$ cat src/rtl/countdown_timer_pkg.sv
// Shared timer definitions used by the up/down counters and the display logic.
package countdown_timer_pkg;

  localparam int TIME_W      = 6;
  localparam int MAX_VAL_DEF = 59;

  typedef enum logic [1:0] {
    IDLE    = 2'd0,
    RUN     = 2'd1,
    PAUSED  = 2'd2,
    EXPIRED = 2'd3
  } timer_state_e;

endpackage

$ cat src/rtl/countdown_timer_tick_prescaler.sv
// Divides clk down to a one-cycle tick every TICKS_PER_SEC enabled cycles.
module tick_prescaler #(
  parameter int TICKS_PER_SEC = 1
) (
  input  logic clk,
  input  logic rst_n,
  input  logic en,
  input  logic clr,
  output logic tick
);

  localparam int PW = (TICKS_PER_SEC > 1) ? $clog2(TICKS_PER_SEC) : 1;
  localparam logic [PW-1:0] LAST = PW'(TICKS_PER_SEC - 1);

  logic [PW-1:0] cnt;

  assign tick = en && (cnt == LAST);

  always_ff @(posedge clk) begin
    if (!rst_n) begin
      cnt <= '0;
    end else if (clr) begin
      cnt <= '0;
    end else if (en) begin
      cnt <= (cnt == LAST) ? '0 : cnt + 1'b1;
    end
  end

endmodule

$ cat src/rtl/countdown_timer.sv
// mm:ss down-counter with load/start/pause control and a one-cycle done pulse at 00:00.
module countdown_timer
  import countdown_timer_pkg::*;
#(
  parameter int TICKS_PER_SEC = 1,
  parameter int MAX_VAL       = MAX_VAL_DEF
) (
  input  logic              clk,
  input  logic              rst_n,
  input  logic              load,
  input  logic [TIME_W-1:0] load_min,
  input  logic [TIME_W-1:0] load_sec,
  input  logic              start,
  input  logic              pause,
  output logic [TIME_W-1:0] minute,
  output logic [TIME_W-1:0] second,
  output logic              running,
  output logic              done
);

  localparam logic [TIME_W-1:0] MAX_T = TIME_W'(MAX_VAL);

  timer_state_e      state, state_nxt;
  logic [TIME_W-1:0] min_nxt, sec_nxt;
  logic              done_nxt;
  logic              pre_en, pre_clr, tick;

  function automatic logic [TIME_W-1:0] sat_time(input logic [TIME_W-1:0] v);
    return (v > MAX_T) ? MAX_T : v;
  endfunction

  // Counting stops on the edge a load or pause is seen, so a pause that
  // lands on a tick edge leaves the prescaler parked on its last count.
  assign pre_en = (state == RUN) && !load && !pause;

  tick_prescaler #(
    .TICKS_PER_SEC(TICKS_PER_SEC)
  ) u_prescaler (
    .clk  (clk),
    .rst_n(rst_n),
    .en   (pre_en),
    .clr  (pre_clr),
    .tick (tick)
  );

  always_comb begin
    state_nxt = state;
    min_nxt   = minute;
    sec_nxt   = second;
    done_nxt  = 1'b0;
    pre_clr   = 1'b0;
    if (load) begin
      min_nxt   = sat_time(load_min);
      sec_nxt   = sat_time(load_sec);
      state_nxt = IDLE;
      pre_clr   = 1'b1;
    end else if (pause) begin
      if (state == RUN) state_nxt = PAUSED;
    end else if (start && (state == IDLE)) begin
      if ((minute != '0) || (second != '0)) begin
        state_nxt = RUN;
        pre_clr   = 1'b1;
      end
    end else if (start && (state == PAUSED)) begin
      state_nxt = RUN;
    end else if ((state == RUN) && tick) begin
      if (second != '0) begin
        sec_nxt = second - 1'b1;
      end else if (minute != '0) begin
        sec_nxt = MAX_T;
        min_nxt = minute - 1'b1;
      end
      if ((minute == '0) && (second == TIME_W'(1))) begin
        state_nxt = EXPIRED;
        done_nxt  = 1'b1;
      end
    end
  end

  always_ff @(posedge clk) begin
    if (!rst_n) begin
      state   <= IDLE;
      minute  <= '0;
      second  <= '0;
      running <= 1'b0;
      done    <= 1'b0;
    end else begin
      state   <= state_nxt;
      minute  <= min_nxt;
      second  <= sec_nxt;
      running <= (state_nxt == RUN);
      done    <= done_nxt;
    end
  end

endmodule

$ cat config.mk
export PLATFORM = ihp-sg13g2
export DESIGN_NAME = countdown_timer
export DESIGN_NICKNAME = d
export VERILOG_FILES = /design/src/rtl/countdown_timer_pkg.sv /design/src/rtl/countdown_timer_tick_prescaler.sv /design/src/rtl/countdown_timer.sv
export SDC_FILE = /design/constraint.sdc
export NUM_CORES = 1
export LEC_CHECK = 0
export BUFFER_PORTS_ARGS = -buffer_cell sg13g2_buf_2
export CORE_AREA = 18 18 81 84
export DETAILED_ROUTE_END_ITERATION = 7
export DIE_AREA = 0 0 99 102
export PLACE_DENSITY_LB_ADDON = 0.08
export SLEW_MARGIN = 30
export SYNTH_ARGS = -nofsm -noshare
export SYNTH_HDL_FRONTEND = slang
export SYNTH_HIERARCHICAL = 1
export SYNTH_SLANG_ARGS = --single-unit
$ cat constraint.sdc
create_clock -name clk -period 1.8 [get_ports clk]
set_input_delay 0.09 -clock clk [delete_from_list [all_inputs] [get_ports clk]]
set_output_delay 0.09 -clock clk [all_outputs]
set_load 0.01 [all_outputs]
==> results by group, run 1 <==
Cells and area
  • Filler cells: between 200 and 250
  • Synth-to-layout area growth: 21.4%
  • Register area: around 800 µm²
  • # diodes: 0
  • Post-layout util: between 50% and 60%
  • Final net count: approximately 210
  • Multi-input gate area: between 1000 and 1500 µm²
  • Share of post-route cells with drive strength above 1: around 22%

CTS
  • Post-CTS Repair Setup Buffers: 0
  • Reg clk slew, reported paths: about 0.060 ns
  • Worst-Skew Late Latency: approximately 0.19 ns
  • Resized Gates After CTS: 0
  • Root buf cell: buf_2
  • CTS tree: built
  • Sink Count: 16
  • Number of hold buffers added after CTS: 0
  • Total CTS buffers: 5
  • H-tree levels: 2
  • CTS max path bufs: 2

Power
  • Sw Ratio: 20.7%
  • Tot Pwr: 0.760 mW
  • Sequential Power Share: 67.9%
  • Sw power: 0.157 mW
  • Comb power frac: about 14%
  • Power per cell area: ~320 nW/µm²
  • Leak: ~110 nW
  • Clock share of power: 17.5%
  • Pint: between 0.6 and 0.7 mW
  • Peak supply drop: 3300 µV

Floorplan
  • Core region area: about 4000 µm²
  • Die Y-Extent: 102 µm
  • Starting Density: between 40% and 50%
  • IO Pins: 31
  • Die Area: 10,100 µm²
  • # Taps: 0
  • Core Rows: 17
  • Die X: roughly 99 µm

Timing
  • Fin Setup TNS: 0 ns
  • Fin. max-slew vios: 0
  • Final setup fails: 0
  • RSZ-0062 raised after global routing: no
  • Min setup slack post-route: 0.237 ns
  • Max-fanout violation count: 0
  • Clk_skew: 0.0113 ns
  • Shortest period the worst path allows: roughly 1.6 ns
  • Fmax: around 640 MHz
  • Max-slew headroom: 86.7%
  • Final period util: 86.9%
  • Final hold vios: 0
  • Worst-Margin Slew: roughly 0.33 ns

Worst hold path
  • HP Class: input port to flop
  • Hold_sp: pause
  • Worst Hold End: done
  • Hold depth: 2

Global routing
  • Largest net degree at the start of global routing: 9
  • GRT Residual Overflow: 0
  • Antenna violations before repair: 0
  • Gr usage total: about 6%
  • Vias in the first global route: ~1,100
  • First-pass GRT wire length: about 6.7 mm

Job
  • Max Cap Viol: 0

Critical path
  • CP endpoint kind: flop
  • Crit path DAT: roughly 1.6 ns
  • Critical path fanouts, max: 7
  • Critical Path Max Stage Delay: ~0.32 ns
  • Worst setup SP type: flop
  • Buf/Inv on CP: 0
  • R2r endpoint: minute[4]
  • CP required: 1.86 ns
  • Worst R2R Start: state[1]
  • Delay-heaviest family, CP: simple AND/OR/NAND/NOR gates
  • Worst reg2reg path depth: 6
  • Crit Path Class: flop to flop
  • Crit-path slowest cell: nand4_1
  • Critical path, cell by cell: or2_1 > nor3_1 > and2_1 > nand4_1 > o21ai_1 > and4_1
  • FF-to-FF setup slack: roughly 0.24 ns
  • Critical Path Stages: 6

Placement
  • Routability Congestion: roughly 0.51
  • Setup WS pre-CTS: between 0.2 and 0.3 ns
  • Port-buffer cells: 30
  • Final HPWL DP: between 3 and 4 mm

Routing
  • Total Routed Length: 4.14 mm
  • Number of remaining DRC errors: 0
  • WL/cell: approximately 22 µm
  • Vias after detailed routing: between 1,000 and 1,500
  • Drt via density: a little under 6
  • Routed Antenna Nets: 0
  • DRT Pass-1 Iters: 4
  • Drt initial violations: 87

Status
  • Status: finished clean

Yosys
  • Syn. warnings: 4
  • Cell Area, Synth: between 1500 and 2000 µm²
  • Gate count of the mapped netlist: between 100 and 150
  • Syn Area/Cell: between 10 and 15 µm²
-- stage by stage --
step	cells	hold WS, ns	area (µm²)
after global routing	187	0.0540	2380
final	187	0.0772	2380
after CTS	187	0.0697	2380
after detailed placement	182	0.264	2330
after global placement	182	0.258	2330
after floorplan	153	0.151	2070
-- metal layers --
| metal | GRT usage (%) | up-vias | wire length (µm) |
|---|---|---|---|
| Metal3 | 9.36 | 25 | 1850 |
| Metal5 | 0 | - | 11 |
| Metal1 | - | 595 | - |
| Metal4 | 0 | 2 | 100 |
| Metal2 | 15.2 | 487 | 2180 |
-- power groups by stage --
stage	registers, mW	clock network (mW)	logic [mW]
3_5_place_dp	0.523	0	0.110
2_1_floorplan	0.523	0	0.0649
3_3_place_gp	0.523	0	0.108
4_1_cts	0.516	0.140	0.110
6_report	0.517	0.133	0.111
5_1_grt	0.518	0.159	0.125
-- placed cells by master (no fill, tap or decap), drive strengths merged, types with 8 or more instances in the layout --
master	n
buf	40
dfrbpq	16
tiehi	16
o21ai	14
a21oi	12
nor3	11
nor2	10
inv	9
nand3	8
or2	8
-- flip-flops by register name, summed over array words and instances (netlist names) --
| name | cells |
|---|---|
| second | 6 |
| done | 1 |
| running | 1 |
| minute | 6 |
| state | 2 |
-- worst max path at each step --
stage | start | end | slack, ns
5_1_grt | state[1] | minute[4] | 0.15
3_3_place_gp | state[1] | minute[4] | 0.39
6_report | state[1] | minute[4] | 0.24
3_5_place_dp | state[1] | minute[3] | 0.30
4_1_cts | state[1] | minute[4] | 0.26
2_1_floorplan | state[1] | minute[4] | 0.43
-- final cells by class --
cell class | count | share of cell area [%]
clock buffer | 5 | 1.91
inverter | 9 | 2.06
multi-input combinational | 106 | 45.2
sequential | 16 | 33.0
tie | 16 | 4.89
timing repair buffer | 35 | 13.0
No activity file was read; power rests on OpenSTA's default activity.
==> inputs of run 2 (changes only) <==
Settings changed: ABC_AREA from default to 1.
==> results by group, run 2 <==
Timing
  • Fin. max-slew vios: 0 (unchanged)
  • Final hold vios: 0 (unchanged)
  • Max-fanout violation count: 0 (unchanged)
  • Min setup slack post-route: 0.408 ns (was 0.237 ns)
  • Worst-Margin Slew: 0.177 ns (was 0.334 ns)
  • Max-slew headroom: 92.9% (was 86.7%)
  • Shortest period the worst path allows: 1.39 ns (was 1.56 ns)
  • Fmax: 718 MHz (was 640 MHz)
  • Clk_skew: 0.00331 ns (was 0.0113 ns)
  • Final hold slack: 0.0990 ns (was 0.0772 ns)
  • RSZ-0062 raised after global routing: no (unchanged)
  • Final setup fails: 0 (unchanged)
  • Final period util: 77.3% (was 86.9%)
  • Fin Setup TNS: 0 ns (unchanged)

Placement
  • Placed cells: 200 (was 182)
  • Setup WS pre-CTS: 0.340 ns (was 0.296 ns)
  • Placed cell area: 2330 µm² (unchanged)
  • Port-buffer cells: 30 (unchanged)
  • Routability Congestion: 0.545 (was 0.509)
  • Final HPWL DP: 3.17 mm (was 3.36 mm)

Critical path
  • CP required: 1.88 ns (was 1.86 ns)
  • Critical path fanouts, max: 5 (was 7)
  • Worst R2R Start: state[0] (was state[1])
  • Critical Path Max Stage Delay: 0.19 ns (was 0.32 ns)
  • Crit-path slowest cell: dfrbpq_1 (was nand4_1)
  • Critical path, cell by cell: inv_1 > nor3_1 > nand3_1 > nor2_1 > inv_1 > nor2_1 > nand2_1 > nand2_2 > buf_1 > nand3_1 > nor2b_1 (was or2_1 > nor3_1 > and2_1 > nand4_1 > o21ai_1 > and4_1)
  • Worst reg2reg path depth: 11 (was 6)
  • Delay-heaviest family, CP: simple AND/OR/NAND/NOR gates (unchanged)
  • Worst setup SP type: flop (unchanged)
  • R2r endpoint: minute[2] (was minute[4])
  • End of the critical path: minute[2] (was minute[4])
  • Critical Path Stages: 11 (was 6)
  • Buf/Inv on CP: 3 (was 0)
  • Crit path DAT: 1.47 ns (was 1.62 ns)
  • Critical path origin: state[0] (was state[1])
  • Crit Path Class: flop to flop (unchanged)
  • FF-to-FF setup slack: 0.41 ns (was 0.24 ns)
  • CP endpoint kind: flop (unchanged)

Routing
  • Drt initial violations: 49 (was 87)
  • Vias after detailed routing: 1,075 (was 1,109)
  • DRT Pass-1 Iters: 4 (unchanged)
  • Number of remaining DRC errors: 0 (unchanged)
  • Routed Antenna Nets: 0 (unchanged)
  • Total Routed Length: 3.82 mm (was 4.14 mm)
  • Drt via density: 5.24 (was 5.93)
  • WL/cell: 18.6 µm (was 22.2 µm)

Power
  • Peak supply drop: 3530 µV (was 3300 µV)
  • Tot Pwr: 0.780 mW (was 0.760 mW)
  • Comb power frac: 16.4% (was 14.5%)
  • Pint: 0.615 mW (was 0.603 mW)
  • Clock share of power: 17.2% (was 17.5%)
  • Leak: 108 nW (was 110 nW)
  • Sequential Power Share: 66.4% (was 67.9%)
  • Sw Ratio: 21.1% (was 20.7%)
  • Power per cell area: 328 nW/µm² (was 320 nW/µm²)
  • Sw power: 0.165 mW (was 0.157 mW)

CTS
  • H-tree levels: 2 (unchanged)
  • CTS max path bufs: 2 (unchanged)
  • Worst-Skew Late Latency: 0.19 ns (about the same)
  • Number of hold buffers added after CTS: 0 (unchanged)
  • Root buf cell: buf_2 (unchanged)
  • Resized Gates After CTS: 0 (unchanged)
  • Post-CTS Repair Setup Buffers: 0 (unchanged)
  • Total CTS buffers: 5 (unchanged)
  • CTS tree: built (unchanged)
  • Sink Count: 16 (unchanged)
  • Reg clk slew, reported paths: 0.05 ns (was 0.06 ns)

Status
  • Status: finished clean (unchanged)

Cells and area
  • # diodes: 0 (unchanged)
  • Share of post-route cells with drive strength above 1: 20.5% (was 22.5%)
  • Most common cell after layout, fill and taps aside: buf_2 (unchanged)
  • Non-Filler Instances: 205 (was 187)
  • Filler cells: 245 (was 233)
  • Synth-to-layout area growth: 22.3% (was 21.4%)
  • Most frequent cells in the layout: buf_2, nand2_1, nor2_1, inv_1 (was buf_2, dfrbpq_1, tiehi, o21ai_1, a21oi_1)
  • Final net count: 224 (was 206)
  • Post-layout util: 59.3% (unchanged)
  • Post-route design area: 2380 µm² (unchanged)
  • Registers with the most flip-flops: minute: 6 flops, second: 6 flops, state: 2 flops (unchanged)

Yosys
  • Syn. warnings: 4 (unchanged)
  • Cell Area, Synth: 1940 µm² (was 1960 µm²)
  • Syn Area/Cell: 12.6 µm² (was 14.2 µm²)
  • Gate count of the mapped netlist: 154 (was 138)

Worst hold path
  • HP Class: input port to flop (unchanged)

Job
  • Max Cap Viol: 0 (unchanged)

Floorplan
  • Die Y-Extent: 102 µm (unchanged)
  • Core Rows: 17 (unchanged)
  • Die X: 99 µm (unchanged)
  • IO Pins: 31 (unchanged)
  • # Taps: 0 (unchanged)
  • Core region area: 4010 µm² (unchanged)
  • Die Area: 10,100 µm² (unchanged)
  • Starting Density: 48.5% (was 48.8%)

Global routing
  • Largest net degree at the start of global routing: 9 (unchanged)
  • Gr usage total: 5.86% (was 6.01%)
  • Antenna violations before repair: 0 (unchanged)
  • Metal4 usage in global routing: 0% (unchanged)
  • First-pass GRT wire length: 6.39 mm (was 6.66 mm)
  • Vias in the first global route: 1,102 (was 1,111)
  • GRT Residual Overflow: 0 (unchanged)
  • Metal3 Track Usage GR: 8.96% (was 9.36%)
  • GR Layer Usage Metal2: 15.1% (was 15.2%)
  • Global route hottest layer: Metal2 (unchanged)
-- run 2: layout make-up --
type	count	area (µm²)	share of cell area, %
Multi-Input combinational cell	115	1020	43.1
Sequential cell	16	784	33.0
Timing Repair Buffer	35	308	13.0
Tie cell	16	116	4.89
Inverter	18	99.8	4.20
Clock buffer	5	45.4	1.91
-- run 2: how the worst min path moves through the flow --
| stage | from | end | slack (ns) | depth (start not counted) |
|---|---|---|---|---|
| after floorplan | rst_n | second[1] | 0.18 | 2 |
| after global placement | rst_n | second[2] | 0.30 | 3 |
| after detailed placement | load_min[5] | minute[5] | 0.30 | 3 |
| after CTS | rst_n | second[2] | 0.09 | 3 |
| after global routing | load_min[5] | minute[5] | 0.09 | 3 |
| final | rst_n | second[2] | 0.1 | 3 |
-- run 2: routing by layer --
layer	wire, µm	vias to the layer above
Metal5	0	-
Metal4	147	0
Metal3	1600	35
Metal2	2070	440
Metal1	-	600
-- run 2: worst reg2reg max path: cells and delay by family, from the launching register on --
kind	cells	stage delay, ns
flops	1	0.19
buf+inv	3	0.25
simple gates	8	0.84
-- run 2: power by group through the flow --
stage | clock network, mW | registers (mW) | logic (mW)
final | 0.134 | 0.518 | 0.128
after global routing | 0.154 | 0.520 | 0.145
after CTS | 0.140 | 0.518 | 0.128
after detailed placement | 0 | 0.525 | 0.128
after global placement | 0 | 0.524 | 0.126
after floorplan | 0 | 0.526 | 0.0779
==> inputs of run 3 (changes only) <==
Clock period 1.8 ns to 1.3 ns, I/O delays scaled along.
==> results by group, run 3 (synthesized netlist as in run 2, its figures left out) <==
Timing
  • Shortest period the worst path allows: 1.19 ns (was 1.39 ns)
  • Max-slew headroom: 93.6% (was 92.9%)
  • Fmax: 841 MHz (was 718 MHz)
  • Final period util: 91.5% (was 77.3%)
  • Max-fanout violation count: 0 (unchanged)
  • Final setup fails: 0 (unchanged)
  • Clk_skew: 0.00630 ns (was 0.00331 ns)
  • Worst-Margin Slew: 0.161 ns (was 0.177 ns)
  • Fin. max-slew vios: 0 (unchanged)
  • Final hold vios: 0 (unchanged)

Critical path
  • Critical path, cell by cell: inv_2 > nor3_2 > nand3_1 > nor2_2 > inv_1 > nor2_2 > nand2_2 > nand2_2 > buf_4 > nand3_1 > a21oi_1 (was inv_1 > nor3_1 > nand3_1 > nor2_1 > inv_1 > nor2_1 > nand2_1 > nand2_2 > buf_1 > nand3_1 > nor2b_1)
  • Worst setup SP type: flop (unchanged)
  • Crit path DAT: 1.24 ns (was 1.47 ns)
  • Crit Path Class: flop to flop (unchanged)
  • CP endpoint kind: flop (unchanged)
  • Critical path fanouts, max: 8 (was 5)
  • CP required: 1.36 ns (was 1.88 ns)
  • Crit-path slowest cell: dfrbpq_2 (was dfrbpq_1)
  • Critical Path Max Stage Delay: 0.20 ns (was 0.19 ns)

Cells and area
  • Final net count: 233 (was 224)
  • Registers with the most flip-flops: minute: 6 flops, second: 6 flops, state: 2 flops (unchanged)
  • Synth-to-layout area growth: 27.6% (was 22.3%)
  • Most common cell after layout, fill and taps aside: buf_2 (unchanged)
  • Post-layout util: 61.9% (was 59.3%)
  • Non-Filler Instances: 214 (was 205)
  • # diodes: 0 (unchanged)
  • Most frequent cells in the layout: buf_2, nand2_1, nor2_1, inv_1, tiehi (was buf_2, nand2_1, nor2_1, inv_1)
  • Share of post-route cells with drive strength above 1: 23.8% (was 20.5%)

Job
  • Max Cap Viol: 0 (unchanged)

Power
  • Power per cell area: 438 nW/µm² (was 328 nW/µm²)
  • Leak: 105 nW (was 108 nW)
  • Peak supply drop: 3720 µV (was 3530 µV)

CTS
  • H-tree levels: 2 (unchanged)
  • Reg clk slew, reported paths: 0.05 ns (about the same)
  • Root buf cell: buf_2 (unchanged)
  • Worst-Skew Late Latency: 0.18 ns (was 0.19 ns)
  • Total CTS buffers: 5 (unchanged)
  • Sink Count: 16 (unchanged)
  • CTS tree: built (unchanged)
  • CTS max path bufs: 2 (unchanged)
  • Number of hold buffers added after CTS: 0 (unchanged)

Routing
  • Routed Antenna Nets: 0 (unchanged)
  • DR WL Metal4: 234 µm (was 147 µm)
  • Vias after detailed routing: 1,133 (was 1,075)
  • Max layer used: Metal4 (unchanged)
  • WL/cell: 18.8 µm (was 18.6 µm)
  • Total Routed Length: 4.03 mm (was 3.82 mm)
  • WL Metal2: 2.10 mm (was 2.07 mm)
  • Drt via density: 5.29 (was 5.24)
  • Routed wl Metal3: 1.69 mm (was 1.60 mm)
  • DRT Pass-1 Iters: 5 (was 4)
  • Number of remaining DRC errors: 0 (unchanged)
  • Drt initial violations: 67 (was 49)

Floorplan
  • Core region area: 4010 µm² (unchanged)
  • Starting Density: 48.5% (unchanged)
  • Die X: 99 µm (unchanged)
  • # Taps: 0 (unchanged)
  • IO Pins: 31 (unchanged)
  • Die Y-Extent: 102 µm (unchanged)
  • Core Rows: 17 (unchanged)
  • Die Area: 10,100 µm² (unchanged)

Global routing
  • Gr usage total: 5.94% (was 5.86%)
  • GRT Residual Overflow: 0 (unchanged)
  • Vias in the first global route: 1,117 (was 1,102)
  • Antenna violations before repair: 0 (unchanged)
  • First-pass GRT wire length: 6.55 mm (was 6.39 mm)
  • Largest net degree at the start of global routing: 9 (unchanged)

Placement
  • Port-buffer cells: 30 (unchanged)
  • Placed cells: 205 (was 200)
  • Final HPWL DP: 3.27 mm (was 3.17 mm)
  • Routability Congestion: 0.551 (was 0.545)

Status
  • Status: finished clean (unchanged)

Worst hold path
  • HP Class: input port to flop (unchanged)
==> run 3: area by class of cell <==
class                           count  area (µm²)
Clock buffer                        5        45.4
Fill cell                         223        1530
Inverter                           18         102
Multi-Input combinational cell    115        1040
Sequential cell                    16         787
Tie cell                           16         116
Timing Repair Buffer               44         388
==> run 3: critical path: cells and delay by family, from the launching register on <==
family                 cells  cell delay [ns]
AO/OA/AOI/OAI              1             0.08
buffers and inverters      3             0.20
flip-flops                 1             0.20
AND/OR/NAND/NOR            7             0.58
==> run 3: per-stage QoR <==
| step | hold WS [ns] | TNS (ns) | power, mW | instance area [µm²] | setup slack, ns |
|---|---|---|---|---|---|
| 2_1_floorplan | 0.151 | 0 | 0.836 | 2050 | 0.0496 |
| 3_3_place_gp | 0.274 | 0 | 0.904 | 2380 | 0.0809 |
| 3_5_place_dp | 0.276 | -0.0671 | 0.909 | 2380 | -0.0313 |
| 4_1_cts | 0.0783 | 0 | 1.09 | 2430 | 0.00704 |
| 5_1_grt | 0.0706 | -0.000465 | 1.14 | 2480 | -0.000465 |
| 6_report | 0.0876 | 0 | 1.09 | 2480 | 0.111 |
==> run 3: repair_timing <==
action	CTS	global route
gates resized for setup	0	7
pin swaps	1	4
setup buffers	1	3
endpoints found under the setup margin	2	10
==> run 3: path summary, 6_finish.rpt <==
| kind | startpoint | to | slack (ns) | depth (start not counted) |
|---|---|---|---|---|
| max | state[0] | minute[0] | 0.11 | 11 |
| min | rst_n | second[2] | 0.09 | 3 |
| max reg2reg | state[0] | minute[0] | 0.11 | 11 |
| min reg2reg | second[3] | second[3] | 0.33 | 2 |
==> run 3: where the power goes <==
group	internal [mW]	total, mW	switching [mW]
clock network	0.0759	0.180	0.104
logic	0.0836	0.188	0.105
registers	0.699	0.718	0.0192
==> run 3: layer usage <==
layer / up-vias / GRT usage [%]
Metal5: - / 0
Metal1: 618 / -
Metal4: 0 / 0
Metal2: 466 / 14.9
Metal3: 49 / 9.44
